This design was run with modified .lib files in place of the original ASAP7 PDK's. Gate delays, capacitances and power were changed (see the excerpt below), so these are not the results of the original ASAP7. The PDK's .lef, .gds and wire RC files are unchanged.

[src/rtl/wb_register_file_if.sv]
// Bus bundle between the MEM/WB pipeline register, the ID stage and the
// write-back register file.
//   slave  : the register file (consumes write-back controls, drives reads)
//   master : the pipeline / environment side
// Signals:
//   RegWrite_i, MemtoReg_i, data_i, addr_i, RegDst_i : write-back request
//   RS_addr_i, RT_addr_i                              : ID-stage read addresses
//   RS_data_o, RT_data_o                              : combinational read data
//   wb_data_o                                         : selected write-back value
//   last_valid_o, last_dst_o, last_data_o             : last committed write
//   wr_count_o                                        : saturating commit counter
interface wb_register_file_if #(
  parameter int DATA_W = 32,
  parameter int NREG   = 32,
  parameter int CNT_W  = 16
);
  localparam int AW = $clog2(NREG);

  logic              RegWrite_i;
  logic              MemtoReg_i;
  logic [DATA_W-1:0] data_i;
  logic [DATA_W-1:0] addr_i;
  logic [AW-1:0]     RegDst_i;
  logic [AW-1:0]     RS_addr_i;
  logic [AW-1:0]     RT_addr_i;
  logic [DATA_W-1:0] RS_data_o;
  logic [DATA_W-1:0] RT_data_o;
  logic [DATA_W-1:0] wb_data_o;
  logic              last_valid_o;
  logic [AW-1:0]     last_dst_o;
  logic [DATA_W-1:0] last_data_o;
  logic [CNT_W-1:0]  wr_count_o;

  modport slave (
    input  RegWrite_i, MemtoReg_i, data_i, addr_i, RegDst_i, RS_addr_i, RT_addr_i,
    output RS_data_o, RT_data_o, wb_data_o, last_valid_o, last_dst_o, last_data_o,
           wr_count_o
  );

  modport master (
    output RegWrite_i, MemtoReg_i, data_i, addr_i, RegDst_i, RS_addr_i, RT_addr_i,
    input  RS_data_o, RT_data_o, wb_data_o, last_valid_o, last_dst_o, last_data_o,
           wr_count_o
  );
endinterface

[src/rtl/wb_register_file.sv]
// Write-back stage register file: selects the write-back value, commits it
// to a 2-read/1-write register file, bypasses same-cycle writes to both read
// ports, records the last committed write and counts commits (saturating).
// Ports:
//   clk_i : clock, all state changes on posedge
//   rst_i : asynchronous active-high reset
//   bus   : wb_register_file_if.slave (write-back request, read ports,
//           last-commit record and commit counter)
module wb_register_file #(
  parameter int DATA_W = 32,
  parameter int NREG   = 32,
  parameter int CNT_W  = 16
) (
  input  logic                  clk_i,
  input  logic                  rst_i,
  wb_register_file_if.slave     bus
);
  localparam int AW = $clog2(NREG);

  logic [DATA_W-1:0] regs_q [NREG];
  logic [DATA_W-1:0] regs_d [NREG];
  logic              last_valid_q, last_valid_d;
  logic [AW-1:0]     last_dst_q,   last_dst_d;
  logic [DATA_W-1:0] last_data_q,  last_data_d;
  logic [CNT_W-1:0]  wr_count_q,   wr_count_d;

  logic              we;
  logic [DATA_W-1:0] wb_data;
  logic [DATA_W-1:0] rs_data;
  logic [DATA_W-1:0] rt_data;

  assign wb_data = bus.MemtoReg_i ? bus.data_i : bus.addr_i;
  // Register 0 is hard-wired to zero, so a write to it is not a commit.
  assign we      = bus.RegWrite_i && (bus.RegDst_i != '0);

  always_comb begin
    regs_d       = regs_q;
    last_valid_d = last_valid_q;
    last_dst_d   = last_dst_q;
    last_data_d  = last_data_q;
    wr_count_d   = wr_count_q;
    if (we) begin
      regs_d[bus.RegDst_i] = wb_data;
      last_valid_d         = 1'b1;
      last_dst_d           = bus.RegDst_i;
      last_data_d          = wb_data;
      if (wr_count_q != '1) begin
        wr_count_d = wr_count_q + 1'b1;
      end
    end
  end

  // Read ports: address 0 reads zero, a matching same-cycle commit is
  // forwarded with zero latency. The bypass is deliberately not gated by
  // reset.
  always_comb begin
    rs_data = '0;
    if (bus.RS_addr_i != '0) begin
      if (we && (bus.RegDst_i == bus.RS_addr_i)) rs_data = wb_data;
      else                                       rs_data = regs_q[bus.RS_addr_i];
    end
  end

  always_comb begin
    rt_data = '0;
    if (bus.RT_addr_i != '0) begin
      if (we && (bus.RegDst_i == bus.RT_addr_i)) rt_data = wb_data;
      else                                       rt_data = regs_q[bus.RT_addr_i];
    end
  end

  always_ff @(posedge clk_i or posedge rst_i) begin
    if (rst_i) begin
      for (int i = 0; i < NREG; i++) regs_q[i] <= '0;
      last_valid_q <= 1'b0;
      last_dst_q   <= '0;
      last_data_q  <= '0;
      wr_count_q   <= '0;
    end else begin
      regs_q       <= regs_d;
      last_valid_q <= last_valid_d;
      last_dst_q   <= last_dst_d;
      last_data_q  <= last_data_d;
      wr_count_q   <= wr_count_d;
    end
  end

  assign bus.wb_data_o    = wb_data;
  assign bus.RS_data_o    = rs_data;
  assign bus.RT_data_o    = rt_data;
  assign bus.last_valid_o = last_valid_q;
  assign bus.last_dst_o   = last_dst_q;
  assign bus.last_data_o  = last_data_q;
  assign bus.wr_count_o   = wr_count_q;
endmodule

[src/flat_wrapper.sv]
// flat-port wrapper written by rule: the top's interface ports become plain ports
module wb_register_file_flat 
#(
  parameter int DATA_W = 32,
  parameter int NREG   = 32,
  parameter int CNT_W  = 16
)
  (clk_i, rst_i, bus_RegWrite_i, bus_MemtoReg_i, bus_data_i, bus_addr_i, bus_RegDst_i, bus_RS_addr_i, bus_RT_addr_i, bus_RS_data_o, bus_RT_data_o, bus_wb_data_o, bus_last_valid_o, bus_last_dst_o, bus_last_data_o, bus_wr_count_o);
  wb_register_file_if #(.DATA_W(DATA_W), .NREG(NREG), .CNT_W(CNT_W)) bus_i ();
  input  logic clk_i;
  input  logic rst_i;
  input wire logic [$bits(bus_i.RegWrite_i)-1:0] bus_RegWrite_i;
  input wire logic [$bits(bus_i.MemtoReg_i)-1:0] bus_MemtoReg_i;
  input wire logic [$bits(bus_i.data_i)-1:0] bus_data_i;
  input wire logic [$bits(bus_i.addr_i)-1:0] bus_addr_i;
  input wire logic [$bits(bus_i.RegDst_i)-1:0] bus_RegDst_i;
  input wire logic [$bits(bus_i.RS_addr_i)-1:0] bus_RS_addr_i;
  input wire logic [$bits(bus_i.RT_addr_i)-1:0] bus_RT_addr_i;
  output wire logic [$bits(bus_i.RS_data_o)-1:0] bus_RS_data_o;
  output wire logic [$bits(bus_i.RT_data_o)-1:0] bus_RT_data_o;
  output wire logic [$bits(bus_i.wb_data_o)-1:0] bus_wb_data_o;
  output wire logic [$bits(bus_i.last_valid_o)-1:0] bus_last_valid_o;
  output wire logic [$bits(bus_i.last_dst_o)-1:0] bus_last_dst_o;
  output wire logic [$bits(bus_i.last_data_o)-1:0] bus_last_data_o;
  output wire logic [$bits(bus_i.wr_count_o)-1:0] bus_wr_count_o;
  assign bus_i.RegWrite_i = bus_RegWrite_i;
  assign bus_i.MemtoReg_i = bus_MemtoReg_i;
  assign bus_i.data_i = bus_data_i;
  assign bus_i.addr_i = bus_addr_i;
  assign bus_i.RegDst_i = bus_RegDst_i;
  assign bus_i.RS_addr_i = bus_RS_addr_i;
  assign bus_i.RT_addr_i = bus_RT_addr_i;
  assign bus_RS_data_o = bus_i.RS_data_o;
  assign bus_RT_data_o = bus_i.RT_data_o;
  assign bus_wb_data_o = bus_i.wb_data_o;
  assign bus_last_valid_o = bus_i.last_valid_o;
  assign bus_last_dst_o = bus_i.last_dst_o;
  assign bus_last_data_o = bus_i.last_data_o;
  assign bus_wr_count_o = bus_i.wr_count_o;
  wb_register_file #(.DATA_W(DATA_W), .NREG(NREG), .CNT_W(CNT_W)) u_core (.clk_i(clk_i), .rst_i(rst_i), .bus(bus_i));
endmodule
[config.mk]
export PLATFORM = asap7
export DESIGN_NAME = wb_register_file_flat
export DESIGN_NICKNAME = d
export VERILOG_FILES = /design/src/rtl/wb_register_file_if.sv /design/src/rtl/wb_register_file.sv /design/src/flat_wrapper.sv
export SDC_FILE = /design/constraint.sdc
export NUM_CORES = 2
export LEC_CHECK = 0
export ABC_AREA = 1
export BUFFER_PORTS_ARGS = -buffer_cell BUFx4_ASAP7_75t_R
export CAP_MARGIN = 30
export CORE_UTILIZATION = 63
export CORNER = TC
export DETAILED_ROUTE_END_ITERATION = 7
export PLACE_DENSITY = 0.83
export SYNTH_ARGS = -nofsm -noshare
export SYNTH_HDL_FRONTEND = slang
export SYNTH_SLANG_ARGS = --single-unit
export TC_NLDM_LIB_FILES = /design/modified/asap7sc7p5t_AO_RVT_TT_nldm_211120.lib /design/modified/asap7sc7p5t_INVBUF_RVT_TT_nldm_220122.lib /design/modified/asap7sc7p5t_OA_RVT_TT_nldm_211120.lib /design/modified/asap7sc7p5t_SIMPLE_RVT_TT_nldm_211120.lib /design/modified/asap7sc7p5t_SEQ_RVT_TT_nldm_220123.lib
[constraint.sdc]
# times in ps, capacitances in fF
create_clock -name clk_i -period 3300 [get_ports clk_i]
set_input_delay 330 -clock clk_i [delete_from_list [all_inputs] [get_ports clk_i]]
set_output_delay 330 -clock clk_i [all_outputs]
set_load 3 [all_outputs]
[asap7_excerpts/config.mk]
# Excerpt of asap7/config.mk
# A value set with ?= is a default, which the design's own settings replace.
export DONT_USE_CELLS          = *x1p*_ASAP7* *xp*_ASAP7*
export DONT_USE_CELLS          += SDF* ICG*
export IO_PLACER_H             ?= M4
export IO_PLACER_V             ?= M5
export PLACE_DENSITY ?= 0.60
export MIN_ROUTING_LAYER       ?= M2
export MIN_CLK_ROUTING_LAYER   ?= M4
export MAX_ROUTING_LAYER       ?= M7
[asap7_excerpts/tech.lef]
# Excerpt of asap7/lef/asap7_tech_1x_201209.lef
LAYER M1
  TYPE ROUTING ;
  DIRECTION VERTICAL ;
  PITCH 0.036 ;
  WIDTH 0.018 ;
END M1
LAYER M2
  TYPE ROUTING ;
  DIRECTION HORIZONTAL ;
  WIDTH 0.018 ;
  PITCH 0.045 0.036 ;
END M2
LAYER M3
  TYPE ROUTING ;
  DIRECTION VERTICAL ;
  PITCH 0.036 ;
  WIDTH 0.018 ;
END M3
LAYER M4
  TYPE ROUTING ;
  DIRECTION HORIZONTAL ;
  PITCH 0.048 ;
  WIDTH 0.024 ;
END M4
LAYER M5
  TYPE ROUTING ;
  DIRECTION VERTICAL ;
  PITCH 0.048 ;
  WIDTH 0.024 ;
END M5
LAYER M6
  TYPE ROUTING ;
  DIRECTION HORIZONTAL ;
  PITCH 0.064 ;
  WIDTH 0.032 ;
END M6
LAYER M7
  TYPE ROUTING ;
  DIRECTION VERTICAL ;
  PITCH 0.064 ;
  WIDTH 0.032 ;
  TYPE ROUTING ;
  DIRECTION VERTICAL ;
END M7
# Excerpt of asap7/lef/asap7sc7p5t_28_R_1x_220121a.lef
SITE asap7sc7p5t
  CLASS CORE ;
  SIZE 0.054 BY 0.270 ;
END asap7sc7p5t
[asap7_excerpts/setRC.tcl]
# Excerpt of asap7/setRC.tcl
# Resistance in kohm and capacitance in fF, per um of wire. Final timing uses extracted values instead.
set_layer_rc -layer M2 -resistance 4.62311E-02 -capacitance 1.84542E-01
set_layer_rc -layer M3 -resistance 3.63251E-02 -capacitance 1.53955E-01
set_layer_rc -layer M4 -resistance 2.03083E-02 -capacitance 1.89434E-01
set_layer_rc -layer M5 -resistance 1.93005E-02 -capacitance 1.71593E-01
set_layer_rc -layer M6 -resistance 1.18619E-02 -capacitance 1.76146E-01
set_layer_rc -layer M7 -resistance 1.25311E-02 -capacitance 1.47030E-01
set_wire_rc -signal -resistance 3.23151E-02 -capacitance 1.73323E-01
set_wire_rc -clock -resistance 5.13971E-02 -capacitance 1.44549E-01
[asap7_excerpts/modified/cells.lib]
/* modified .lib: these are not the original PDK's values */
/* An excerpt, not the whole library; the values are the modified ones that the flow read. Cells:
   for some kinds of gate, the type with the most total area after synthesis. Some cells of the
   worst setup path after layout are included. Some of that path's arcs have their delay table, with
   only the index points near the path's slews and loads. The other tables are samples, cut to their
   first index points. Units and nominal conditions, the same in each file, are given once.
   Everything else is left out. */
/* /design/modified/asap7sc7p5t_AO_RVT_TT_nldm_211120.lib (modified) */
library (asap7sc7p5t_AO_RVT_TT_nldm_211120) {
  delay_model : table_lookup;
  capacitive_load_unit (1,ff);
  leakage_power_unit : "1pW";
  time_unit : "1ps";
  voltage_unit : "1V";
  nom_voltage : 0.7;
  lu_table_template (delay_template_7x7_x1) {
    variable_1 : input_net_transition;
    variable_2 : total_output_net_capacitance;
  }
  power_lut_template (power_template_7x7_x1) {
    variable_1 : input_transition_time;
    variable_2 : total_output_net_capacitance;
  }
  cell (AOI21x1_ASAP7_75t_R) {
    area : 0.11664;
    leakage_power () {
      value : 201.865;
    }
    pin (Y) {
      direction : output;
      function : "(!A1 * !B) + (!A2 * !B)";
      max_capacitance : 23.04;
      timing () {
        related_pin : "A1";
        timing_sense : negative_unate;
        timing_type : combinational;
        cell_fall (delay_template_7x7_x1) {
          index_1 ("10, 20");
          index_2 ("0.72, 1.44, 2.88");
          values ( \
            "5.373, 6.54041, 8.8802", \
            "6.89164, 8.33073, 10.7635" \
          );
        }
      }
      internal_power () {
        related_pin : "B";
        when : "(!A1 * !A2)";
        rise_power (power_template_7x7_x1) {
          index_1 ("5, 10, 20");
          index_2 ("0.36, 0.72, 1.44");
          values ( \
            "0.286632, 0.291093, 0.296535", \
            "0.280141, 0.285688, 0.290706", \
            "0.279844, 0.279776, 0.281517" \
          );
        }
      }
    }
    pin (A1) {
      direction : input;
      capacitance : 0.945642;
      rise_capacitance : 0.934005;
      fall_capacitance : 0.945642;
    }
    pin (A2) {
      direction : input;
      capacitance : 0.818796;
      rise_capacitance : 0.818796;
      fall_capacitance : 0.818095;
    }
    pin (B) {
      direction : input;
      capacitance : 0.964215;
      rise_capacitance : 0.964215;
      fall_capacitance : 0.96254;
    }
  }
}
/* /design/modified/asap7sc7p5t_INVBUF_RVT_TT_nldm_220122.lib (modified) */
library (asap7sc7p5t_INVBUF_RVT_TT_nldm_211120) {
  lu_table_template (delay_template_7x7_x1) {
    variable_1 : input_net_transition;
    variable_2 : total_output_net_capacitance;
  }
  cell (BUFx12_ASAP7_75t_R) {
    area : 0.23328;
    pin (Y) {
      direction : output;
      function : "A";
      max_capacitance : 368.64;
      timing () {
        related_pin : "A";
        timing_sense : positive_unate;
        timing_type : combinational;
        cell_rise (delay_template_7x7_x1) {
          index_1 ("5, 10, 20");
          index_2 ("46.08, 92.16, 184.32");
          values ( \
            "30.2339, 43.3242, 69.0999", \
            "31.5749, 44.6646, 70.4415", \
            "34.437, 47.5625, 73.3002" \
          );
        }
      }
    }
    pin (A) {
      direction : input;
      capacitance : 0.939065;
      rise_capacitance : 0.939065;
      fall_capacitance : 0.938847;
    }
  }
  cell (BUFx2_ASAP7_75t_R) {
    area : 0.0729;
    leakage_power () {
      value : 253.752;
    }
    pin (Y) {
      direction : output;
      function : "A";
      max_capacitance : 92.16;
    }
    pin (A) {
      direction : input;
      capacitance : 0.416738;
      rise_capacitance : 0.416738;
      fall_capacitance : 0.416699;
    }
  }
  cell (INVx1_ASAP7_75t_R) {
    area : 0.04374;
    leakage_power () {
      value : 82.8773;
    }
    pin (Y) {
      direction : output;
      function : "!A";
      max_capacitance : 46.08;
      timing () {
        related_pin : "A";
        timing_sense : negative_unate;
        timing_type : combinational;
        cell_rise (delay_template_7x7_x1) {
          index_1 ("10, 20, 40");
          index_2 ("0.72, 1.44");
          values ( \
            "7.13348, 9.52504", \
            "9.50642, 12.5203", \
            "12.8657, 16.9729" \
          );
        }
      }
    }
    pin (A) {
      direction : input;
      capacitance : 0.619928;
      rise_capacitance : 0.619928;
      fall_capacitance : 0.619647;
    }
  }
}
/* /design/modified/asap7sc7p5t_OA_RVT_TT_nldm_211120.lib (modified) */
library (asap7sc7p5t_OA_RVT_TT_nldm_211120) {
  lu_table_template (delay_template_7x7_x1) {
    variable_1 : input_net_transition;
    variable_2 : total_output_net_capacitance;
  }
  cell (OA21x2_ASAP7_75t_R) {
    area : 0.10206;
    leakage_power () {
      value : 266.733;
    }
    pin (Y) {
      direction : output;
      function : "(A1 * B) + (A2 * B)";
      max_capacitance : 92.16;
      timing () {
        related_pin : "A1";
        timing_sense : positive_unate;
        timing_type : combinational;
        cell_rise (delay_template_7x7_x1) {
          index_1 ("5, 10");
          index_2 ("1.44, 2.88, 5.76");
          values ( \
            "22.297, 26.1955, 32.9619", \
            "23.9047, 27.8005, 34.5585" \
          );
        }
      }
    }
    pin (A1) {
      direction : input;
      capacitance : 0.482575;
      rise_capacitance : 0.476016;
      fall_capacitance : 0.482575;
    }
    pin (A2) {
      direction : input;
      capacitance : 0.508855;
      rise_capacitance : 0.508014;
      fall_capacitance : 0.508855;
    }
    pin (B) {
      direction : input;
      capacitance : 0.498209;
      rise_capacitance : 0.498209;
      fall_capacitance : 0.491647;
    }
  }
}
/* /design/modified/asap7sc7p5t_SIMPLE_RVT_TT_nldm_211120.lib (modified) */
library (asap7sc7p5t_SIMPLE_RVT_TT_nldm_211120) {
  lu_table_template (delay_template_7x7_x1) {
    variable_1 : input_net_transition;
    variable_2 : total_output_net_capacitance;
  }
  power_lut_template (power_template_7x7_x1) {
    variable_1 : input_transition_time;
    variable_2 : total_output_net_capacitance;
  }
  cell (AND2x2_ASAP7_75t_R) {
    area : 0.08748;
    leakage_power () {
      value : 233.666;
    }
    pin (Y) {
      direction : output;
      function : "(A * B)";
      max_capacitance : 92.16;
      timing () {
        related_pin : "A";
        timing_sense : positive_unate;
        timing_type : combinational;
        cell_rise (delay_template_7x7_x1) {
          index_1 ("5, 10");
          index_2 ("1.44, 2.88, 5.76");
          values ( \
            "10.9881, 13.0143, 16.5346", \
            "11.673, 13.6931, 17.227" \
          );
        }
      }
    }
    pin (A) {
      direction : input;
      capacitance : 0.401161;
      rise_capacitance : 0.401161;
      fall_capacitance : 0.390185;
    }
    pin (B) {
      direction : input;
      capacitance : 0.436847;
      rise_capacitance : 0.436601;
      fall_capacitance : 0.436847;
    }
  }
  cell (NAND2x1_ASAP7_75t_R) {
    area : 0.08748;
    leakage_power () {
      value : 156.925;
    }
    pin (Y) {
      direction : output;
      function : "(!A) + (!B)";
      max_capacitance : 46.08;
      timing () {
        related_pin : "A";
        timing_sense : negative_unate;
        timing_type : combinational;
        cell_fall (delay_template_7x7_x1) {
          index_1 ("20, 40");
          index_2 ("0.72, 1.44, 2.88");
          values ( \
            "8.19026, 10.1185, 13.5425", \
            "10.1812, 12.558, 16.5605" \
          );
        }
      }
      internal_power () {
        related_pin : "B";
        rise_power (power_template_7x7_x1) {
          index_1 ("5, 10, 20");
          index_2 ("0.72, 1.44");
          values ( \
            "0.224918, 0.233865", \
            "0.21607, 0.22308", \
            "0.207316, 0.21265" \
          );
        }
      }
    }
    pin (A) {
      direction : input;
      capacitance : 0.871361;
      rise_capacitance : 0.871361;
      fall_capacitance : 0.839494;
    }
    pin (B) {
      direction : input;
      capacitance : 0.871491;
      rise_capacitance : 0.870182;
      fall_capacitance : 0.871491;
    }
  }
  cell (NOR2x1_ASAP7_75t_R) {
    area : 0.08748;
    leakage_power () {
      value : 140.327;
    }
    pin (Y) {
      direction : output;
      function : "(!A * !B)";
      max_capacitance : 46.08;
      timing () {
        related_pin : "A";
        timing_sense : negative_unate;
        timing_type : combinational;
        cell_rise (delay_template_7x7_x1) {
          index_1 ("5, 10");
          index_2 ("0.72, 1.44, 2.88");
          values ( \
            "7.21701, 9.39869, 13.6966", \
            "8.38622, 10.5851, 14.9054" \
          );
        }
      }
    }
    pin (A) {
      direction : input;
      capacitance : 0.941278;
      rise_capacitance : 0.905918;
      fall_capacitance : 0.941278;
    }
    pin (B) {
      direction : input;
      capacitance : 0.956149;
      rise_capacitance : 0.956149;
      fall_capacitance : 0.953827;
    }
  }
  cell (TIEHIx1_ASAP7_75t_R) {
    area : 0.04374;
    leakage_power () {
      value : 1.4117;
    }
    pin (H) {
      direction : output;
      function : "1";
    }
  }
  cell (XOR2x2_ASAP7_75t_R) {
    area : 0.16038;
    leakage_power () {
      value : 239.295;
    }
    pin (Y) {
      direction : output;
      function : "(A * !B) + (!A * B)";
      max_capacitance : 92.16;
      timing () {
        related_pin : "A";
        timing_sense : positive_unate;
        timing_type : combinational;
        when : "!B";
        cell_rise (delay_template_7x7_x1) {
          index_1 ("5, 10");
          index_2 ("1.44, 2.88, 5.76");
          values ( \
            "12.5425, 14.6697, 18.3153", \
            "13.1994, 15.3251, 18.9706" \
          );
        }
      }
    }
    pin (A) {
      direction : input;
      capacitance : 0.764295;
      rise_capacitance : 0.696492;
      fall_capacitance : 0.764295;
    }
    pin (B) {
      direction : input;
      capacitance : 0.806786;
      rise_capacitance : 0.806786;
      fall_capacitance : 0.8004;
    }
  }
}
/* /design/modified/asap7sc7p5t_SEQ_RVT_TT_nldm_220123.lib (modified) */
library (asap7sc7p5t_SEQ_RVT_TT_nldm_220123) {
  lu_table_template (delay_template_7x7) {
    variable_1 : input_net_transition;
    variable_2 : total_output_net_capacitance;
  }
  power_lut_template (passive_power_template_7x1) {
    variable_1 : input_transition_time;
  }
  cell (DFFASRHQNx1_ASAP7_75t_R) {
    area : 0.37908;
    leakage_power () {
      value : 438.604;
    }
    pin (QN) {
      direction : output;
      function : "IQN";
      max_capacitance : 46.08;
      timing () {
        related_pin : "CLK";
        timing_sense : non_unate;
        timing_type : rising_edge;
        cell_rise (delay_template_7x7) {
          index_1 ("5, 10");
          index_2 ("0.72, 1.44");
          values ( \
            "29.233, 32.1894", \
            "30.2161, 33.1715" \
          );
        }
      }
    }
    pin (CLK) {
      direction : input;
      capacitance : 0.421238;
      rise_capacitance : 0.421238;
      fall_capacitance : 0.419597;
      internal_power () {
        when : "(!D * !RESETN * !SETN * !QN)";
        rise_power (passive_power_template_7x1) {
          index_1 ("5, 10");
          values ( \
            "0.291045, 0.287878" \
          );
        }
      }
    }
    pin (D) {
      direction : input;
      capacitance : 0.511128;
      rise_capacitance : 0.511128;
      fall_capacitance : 0.508467;
    }
    pin (RESETN) {
      direction : input;
      capacitance : 0.673209;
      rise_capacitance : 0.673209;
      fall_capacitance : 0.670965;
    }
    pin (SETN) {
      direction : input;
      capacitance : 0.9823;
      rise_capacitance : 0.980288;
      fall_capacitance : 0.9823;
    }
    ff (IQN,IQNN) {
      clear : "!SETN";
      clocked_on : "CLK";
      next_state : "!D";
      preset : "!RESETN";
    }
  }
}
(results with the modified .lib)
Yosys cells after proc, flatten, opt, wreduce, memory -nomap -nowiden

Index checks and enable logic that the tools add are counted.

Register bits after elaboration: 1,078
Input bits: 83
Output and inout port bits: 150
Logic and storage cells: 69

Add/sub/neg operators: 1
Magnitude comparators: 4
Equality and inequality tests: 3
Muxes and demuxes: 14
Bitwise operators: 3
Reduce and logical (&&, ||, !) cells: 8

Operator list:

| kind                                                     | number |
|---|---|
| bitwise mux 1024 bit                                     | 1 |
| binary-select mux 32 bit (select 5 bit)                  | 2 |
| 2-to-1 mux 32 bit                                        | 10 |
| demux 32 bit (select 5 bit)                              | 1 |
| greater-or-equal comparator 6 bit, second input constant | 3 |
| NOT 5 -> 6 bit                                           | 3 |
| adder 16 x 1 -> 16 bit, second input constant            | 1 |
| inequality test 16 bit, second input constant            | 1 |
| nonzero test 5 bit                                       | 3 |
| == test 5 bit                                            | 2 |
| < comparator 6 x 1 -> 1 bit, second input constant       | 1 |
| logical AND 1 bit                                        | 4 |
| AND reduction 2 bit                                      | 1 |

Longest topological paths before layout

Depth in word-level cells: 6
Mapped depth: 12
Mapped depth without buffers: 8

Least setup slack after synthesis

No wires, ideal clock.

Kind: input to output
Start: input port bus_RS_addr_i[4]
End: output port bus_RS_data_o[30]
Data arrival time: 463.0 ps
Data required time: 2,970.0 ps
Slack: 2,507.0 ps
Cell stages on the path: 8
Buffers on the path: 3
Cell sequence: BUFx2 XNOR2x2 AND3x1 AND3x1 BUFx3 BUFx2 AND2x2 AO31x2

Longest elaborated chain between the ends: 6
Elaborated cells on any way between the ends: 9
Classes of those cells: eq/ne (1); mux (5); bitwise (1); reduce/logical (2)

Ends and longest elaborated chain:

| element                                              | RTL line               | text |
|---|---|---|
| start: declaration                                   | flat_wrapper.sv:17     | `input wire logic [$bits(bus_i.RS_addr_i)-1:0] bus_RS_addr_i;` |
| NOT 5 -> 6 bit (implied by the code)                 | wb_register_file.sv:60 | `else rs_data = regs_q[bus.RS_addr_i];` |
| binary-select mux 32 bit (select 5 bit)              | wb_register_file.sv:60 |  |
| 2-to-1 mux 32 bit (implied by the code) (2 in a row) | wb_register_file.sv:60 |  |
| 2-to-1 mux 32 bit                                    | wb_register_file.sv:59 | `if (we && (bus.RegDst_i == bus.RS_addr_i)) rs_data = wb_data;` |
| 2-to-1 mux 32 bit *                                  | wb_register_file.sv:58 | `if (bus.RS_addr_i != '0) begin` |
| end: declaration                                     | flat_wrapper.sv:19     | `output wire logic [$bits(bus_i.RS_data_o)-1:0] bus_RS_data_o;` |

Mark *: on every way between the ends. The rest lies on a longest branch, timed or not. The select of a mux whose other input is x is not followed.

Final worst setup path

Start: input port bus_RS_addr_i[0]
End: output port bus_RS_data_o[5]

The elaborated chain is that of the path after synthesis.

The excerpt's cells in the synthesized netlist

Cells by type:

| cell type        | number | total area (um^2) |
|---|---|---|
| DFFASRHQNx1      | 1,046  | 396.518 |
| AOI21x1          | 1,421  | 165.745 |
| NAND2x1          | 1,311  | 114.686 |
| NOR2x1           | 935    | 81.794 |
| BUFx2            | 501    | 36.523 |
| AND2x2           | 185    | 16.184 |
| INVx1            | 356    | 15.571 |
| XOR2x2           | 12     | 1.925 |
| OA21x2           | 3      | 0.306 |
| TIEHIx1          | 1      | 0.044 |
| other types (21) | 1,865  | 208.742 |
| total            | 7,636  | 1,038.038 |

Slew, load and delay along the final worst setup path

With extracted wires. A load is pins plus wire; the timer also models wire resistance, so a delay can differ from the table's value at that load.

Kind: input to output
Arrival at the input port: 330.0 ps

Arc by arc:

| cell type | pins    | edges        | input wire delay (ps) | input transition (ps) | fanout | load (fF) | arc delay (ps) | arrival at the output (ps) |
|---|---|---|---|---|---|---|---|---|
| BUFx12    | A -> Y  | rise -> rise | 0.1                   | 0.2                   | 89     | 110.19    | 19.6           | 349.7 |
| INVx8     | A -> Y  | rise -> fall | 50.3                  | 174.2                 | 155    | 178.62    | 90.4           | 490.4 |
| BUFx6f    | A -> Y  | fall -> fall | 38.1                  | 216.6                 | 96     | 109.37    | 50.7           | 579.1 |
| NAND2x1   | B -> Y  | fall -> rise | 126.1                 | 397.3                 | 1      | 1.19      | 48.2           | 753.4 |
| AOI22x1   | A2 -> Y | rise -> fall | 0.1                   | 53.5                  | 1      | 0.93      | 10.2           | 763.8 |
| NAND2x1   | B -> Y  | fall -> rise | 0.0                   | 12.5                  | 1      | 0.98      | 9.3            | 773.1 |
| NAND2x1   | A -> Y  | rise -> fall | 0.1                   | 36.0                  | 1      | 0.97      | 10.6           | 783.8 |
| NAND2x1   | A -> Y  | fall -> rise | 0.1                   | 9.9                   | 1      | 1.04      | 10.3           | 794.2 |
| AOI21x1   | A1 -> Y | rise -> fall | 0.1                   | 13.4                  | 1      | 1.87      | 7.7            | 802.0 |
| INVx1     | A -> Y  | fall -> rise | 0.5                   | 10.8                  | 1      | 1.05      | 8.4            | 810.9 |
| BUFx4     | A -> Y  | rise -> rise | 0.1                   | 10.4                  | 1      | 3.25      | 20.7           | 831.8 |

Data arrival time: 832.0 ps
Data required time: 2,970.0 ps
Slack: 2,138.0 ps

(results with the modified .lib)
==> impl_metrics.tcl <==
set metrics [dict create \
    status "finished, violations left" \
    violations "slew limit" \
    io_pins 233 \
    final_hold_viol_count 0 \
    worst-path-stages 11 \
    core_area_mm2 0.00164 \
    cells_along_the_critical_path "BUFx12, INVx8, BUFx6f, NAND2x1, AOI22x1, NAND2x1, NAND2x1, NAND2x1, AOI21x1, INVx1, BUFx4" \
    ff2ff_path_depth 7 \
    antenna_left 0 \
    setup.reg_to_reg.worst_slack_ps 3124 \
    setup_viol_count_final 0 \
    critPathBufInv 5 \
    timing.critical_path.slowest_stage_cell "INVx8_ASAP7_75t_R" \
    totalWireLength_um 29600 \
    cts.reportedPaths.clkPinSlew_ps 15 \
    detailroute.via_count 78664 \
    routed_wire_per_std_cell_um 3.36 \
    first_pass_iters 4 \
    die_y_um 42.6 \
    setup-tns-final_ps 0 \
    crit_path_frequent_cell "NAND2x1_ASAP7_75t_R" \
    vdd_ir_drop_max_uv 526 \
    synthesis_warnings 1 \
    die-area_mm2 0.00181 \
    worstPathMaxFanout 155 \
    cts.root.buffer_cell "BUFx8_ASAP7_75t_R" \
    drv_slew 212 \
    insertedDiodeCount 0 \
    grt_remaining_overflow 0 \
    clockBufferDepth 3 \
    first_iter_violations 1932 \
    final_nets 8468 \
    worst_skew_pair.late_latency_ps 81 \
    synth_xor_xnor_area_share_pct 0.340 \
    post-dp-hpwl_um 17700 \
    critical_path.endpoint "bus_RS_data_o[5]" \
    fp-row-count 150 \
    crit_path_end_kind "output pin" \
    post-route-min-period_ps 1162 \
    worstSetupPathType "primary input to output pin" \
    clkSinkCount 1046 \
    filler_cell_count 8239 \
    dominantRegCellSynth "DFFASRHQNx1_ASAP7_75t_R" \
    gpl.final_weighted_congestion 0.597 \
    max_clock_freq_mhz 861 \
    timing.hold.worst.start "u_core.bus.last_valid_o" \
    cts_htree_levels 3 \
    cpPeakStageDelay_ps 90 \
    numPortBuffers 232 \
    netlist_area_mm2 0.00104 \
    total_global_route_track_usage_pct 19.2 \
    syn-mean-instance-area_um2 0.136 \
    drive_above_1_share_pct 8.90 \
    synth_adder_area_share_pct 0 \
    avgViaCountPerCell 8.93 \
    synth_compound_gate_area_share_pct 32.4 \
    ctsResizeCount 0 \
    async_flop_share_pct 100 \
    global_route_wire_length_before_repair_um 42700 \
    synthesis.instances 7636 \
    worstSetupStartpoint "bus_RS_addr_i[0]" \
    fin_worst_skew_ps 3.70 \
    slew_headroom_pct -35.3 \
    die_w_um 42.6 \
    post_cts_hold_buffers 0 \
    yosys_register_bits 1046 \
    numCtsBuffers 70 \
    ys_types 31 \
    cap_viol_max_count 0 \
    power.static_leakage_nw 1130 \
    number_of_global_route_vias_before_repair 68639 \
    unrepaired_setup_endpoints_after_global_routing "false" \
    power.total_mw 1.26 \
    holdCritPathClass "flip-flop to flip-flop" \
    starting_density_of_the_core_pct 63.2 \
    timing.rr.start "u_core.bus.wr_count_o[4]" \
    grt_max_degree 156 \
    cp-start-kind "primary input" \
    critical_path_arrival_ps 832 \
    syn_to_final_growth_pct 6.13 \
    synth-simple-area-share_pct 21.3 \
    cts_tree "built" \
    timing_worst_slew_pin_value_ps 433 \
    cts_setup_buffers 0 \
    drc 0 \
    critPathTopFamily "buffers and inverters" \
    main_combinational_cell_family_by_area_after_synthesis "compound AO/OA/AOI/OAI gates" \
    ys_seq_area_share_pct 38.2 \
    final_min_period_over_clock_period_pct 35.2 \
    rr_endpoint "u_core.bus.wr_count_o[9]" \
    power_density_mw_per_mm2 1140 \
    critPathRequiredTime_ps 2970 \
]
## layer usage
layer / vias up / GRT usage [%] / wire length, um
M1: 25924 / - / -
M3: 8655 / 39.4 / 14400
M7: - / 0.159 / 29
M4: 998 / 7.16 / 5930
M2: 43038 / 43.5 / 7950
M6: 6 / 0.0375 / 44
M5: 43 / 4.61 / 1250
## report_power, final
| group | leakage [nW] | internal [mW] | switching, mW |
|---|---|---|---|
| sequential | 294 | 0.501 | 0.0984 |
| clock | 73.8 | 0.149 | 0.130 |
| combinational | 762 | 0.186 | 0.194 |
## worst reg2reg max path, stage delays in order, from the launching register on
cell	delay, ps
DFFASRHQNx1_ASAP7_75t_R	37
INVx1_ASAP7_75t_R	16
AND4x1_ASAP7_75t_R	22
AND2x2_ASAP7_75t_R	12
AOI21x1_ASAP7_75t_R	18
BUFx6f_ASAP7_75t_R	26
AND2x2_ASAP7_75t_R	15
XOR2x2_ASAP7_75t_R	17
## placed cells by master, fill, tap and decap left out, drive strengths merged
cell type  instances
AOI22            381
TIEHI           1046
AND4               2
AND3              74
DFFASRHQN       1046
NAND3              2
NAND2           1318
AO22             119
AOI211           120
XNOR2             10
AO31               5
OA21               3
INV              401
AO21             881
BUF              471
XOR2              12
AND2             185
AOI21           1421
NOR2             938
## Yosys cell counts (5+ instances only)
cell type / instances / area (um^2)
AO22x1_ASAP7_75t_R: 119 / 15.6
BUFx4_ASAP7_75t_R: 11 / 1.12
BUFx12f_ASAP7_75t_R: 24 / 6.30
XOR2x2_ASAP7_75t_R: 12 / 1.92
NAND2x2_ASAP7_75t_R: 7 / 1.02
NOR2x1_ASAP7_75t_R: 935 / 81.8
AND2x2_ASAP7_75t_R: 185 / 16.2
NAND2x1_ASAP7_75t_R: 1311 / 115
XNOR2x2_ASAP7_75t_R: 10 / 1.60
INVx1_ASAP7_75t_R: 356 / 15.6
AO31x2_ASAP7_75t_R: 5 / 1.17
BUFx2_ASAP7_75t_R: 501 / 36.5
DFFASRHQNx1_ASAP7_75t_R: 1046 / 397
AND3x1_ASAP7_75t_R: 73 / 6.39
BUFx4f_ASAP7_75t_R: 16 / 1.87
AOI21x1_ASAP7_75t_R: 1421 / 166
BUFx6f_ASAP7_75t_R: 20 / 2.92
AOI22x1_ASAP7_75t_R: 381 / 55.5
BUFx3_ASAP7_75t_R: 167 / 14.6
AOI211x1_ASAP7_75t_R: 120 / 21.0
INVx2_ASAP7_75t_R: 21 / 1.22
AO21x1_ASAP7_75t_R: 878 / 76.8
## registers in the layout, indices dropped and copies added, names as in the netlist
name,count
u_core.regs_q,992
u_core.bus.last_data_o,32
u_core.bus.wr_count_o,16
u_core.bus.last_dst_o,5
u_core.bus.last_valid_o,1
## kinds of logic after synthesis
kind of cell / after synthesis
AOI/OAI and AO/OA: 2930
xor gates and xnor gates: 22
buffers and inverters: 1118
DFF: 1046
other: 1
and+or+nand+nor: 2519
## worst min-delay path by stage
stage / to / slack [ps] / depth (start not counted)
floorplan: u_core.bus.last_valid_o / 31 / 1
global placement: u_core.bus.last_valid_o / 32 / 1
detailed placement: u_core.bus.last_valid_o / 32 / 1
CTS: u_core.bus.last_valid_o / 32 / 1
global route: u_core.bus.last_valid_o / 34 / 1
finish: u_core.bus.last_valid_o / 32 / 1
## per-stage QoR
step	std cells	area, um^2	utilization (%)	setup slack [ps]	hold slack, ps
final	8811	1100	67.1	2138	32.3
after floorplan	8681	1080	-	743	30.8
after CTS	8810	1100	67.1	2216	32.1
after global routing	8811	1100	67.1	2176	33.6
after detailed placement	8688	1070	65.4	2216	32.0
after global placement	8663	1070	65.0	2224	32.0
## layout make-up
cell class,count,area [um^2],share of cell area (%)
inverters,378,17.3,1.57
flip-flops and latches,1046,397,36.0
multi-input cells,5471,561,50.9
tie cells,1046,45.8,4.15
well taps,376,11.0,0.995
clock buffers,99,24.9,2.26
repair buffers,372,43.3,3.93
clock inverters,23,1.62,0.147
Note: power is estimated with default switching activity, not from simulation.
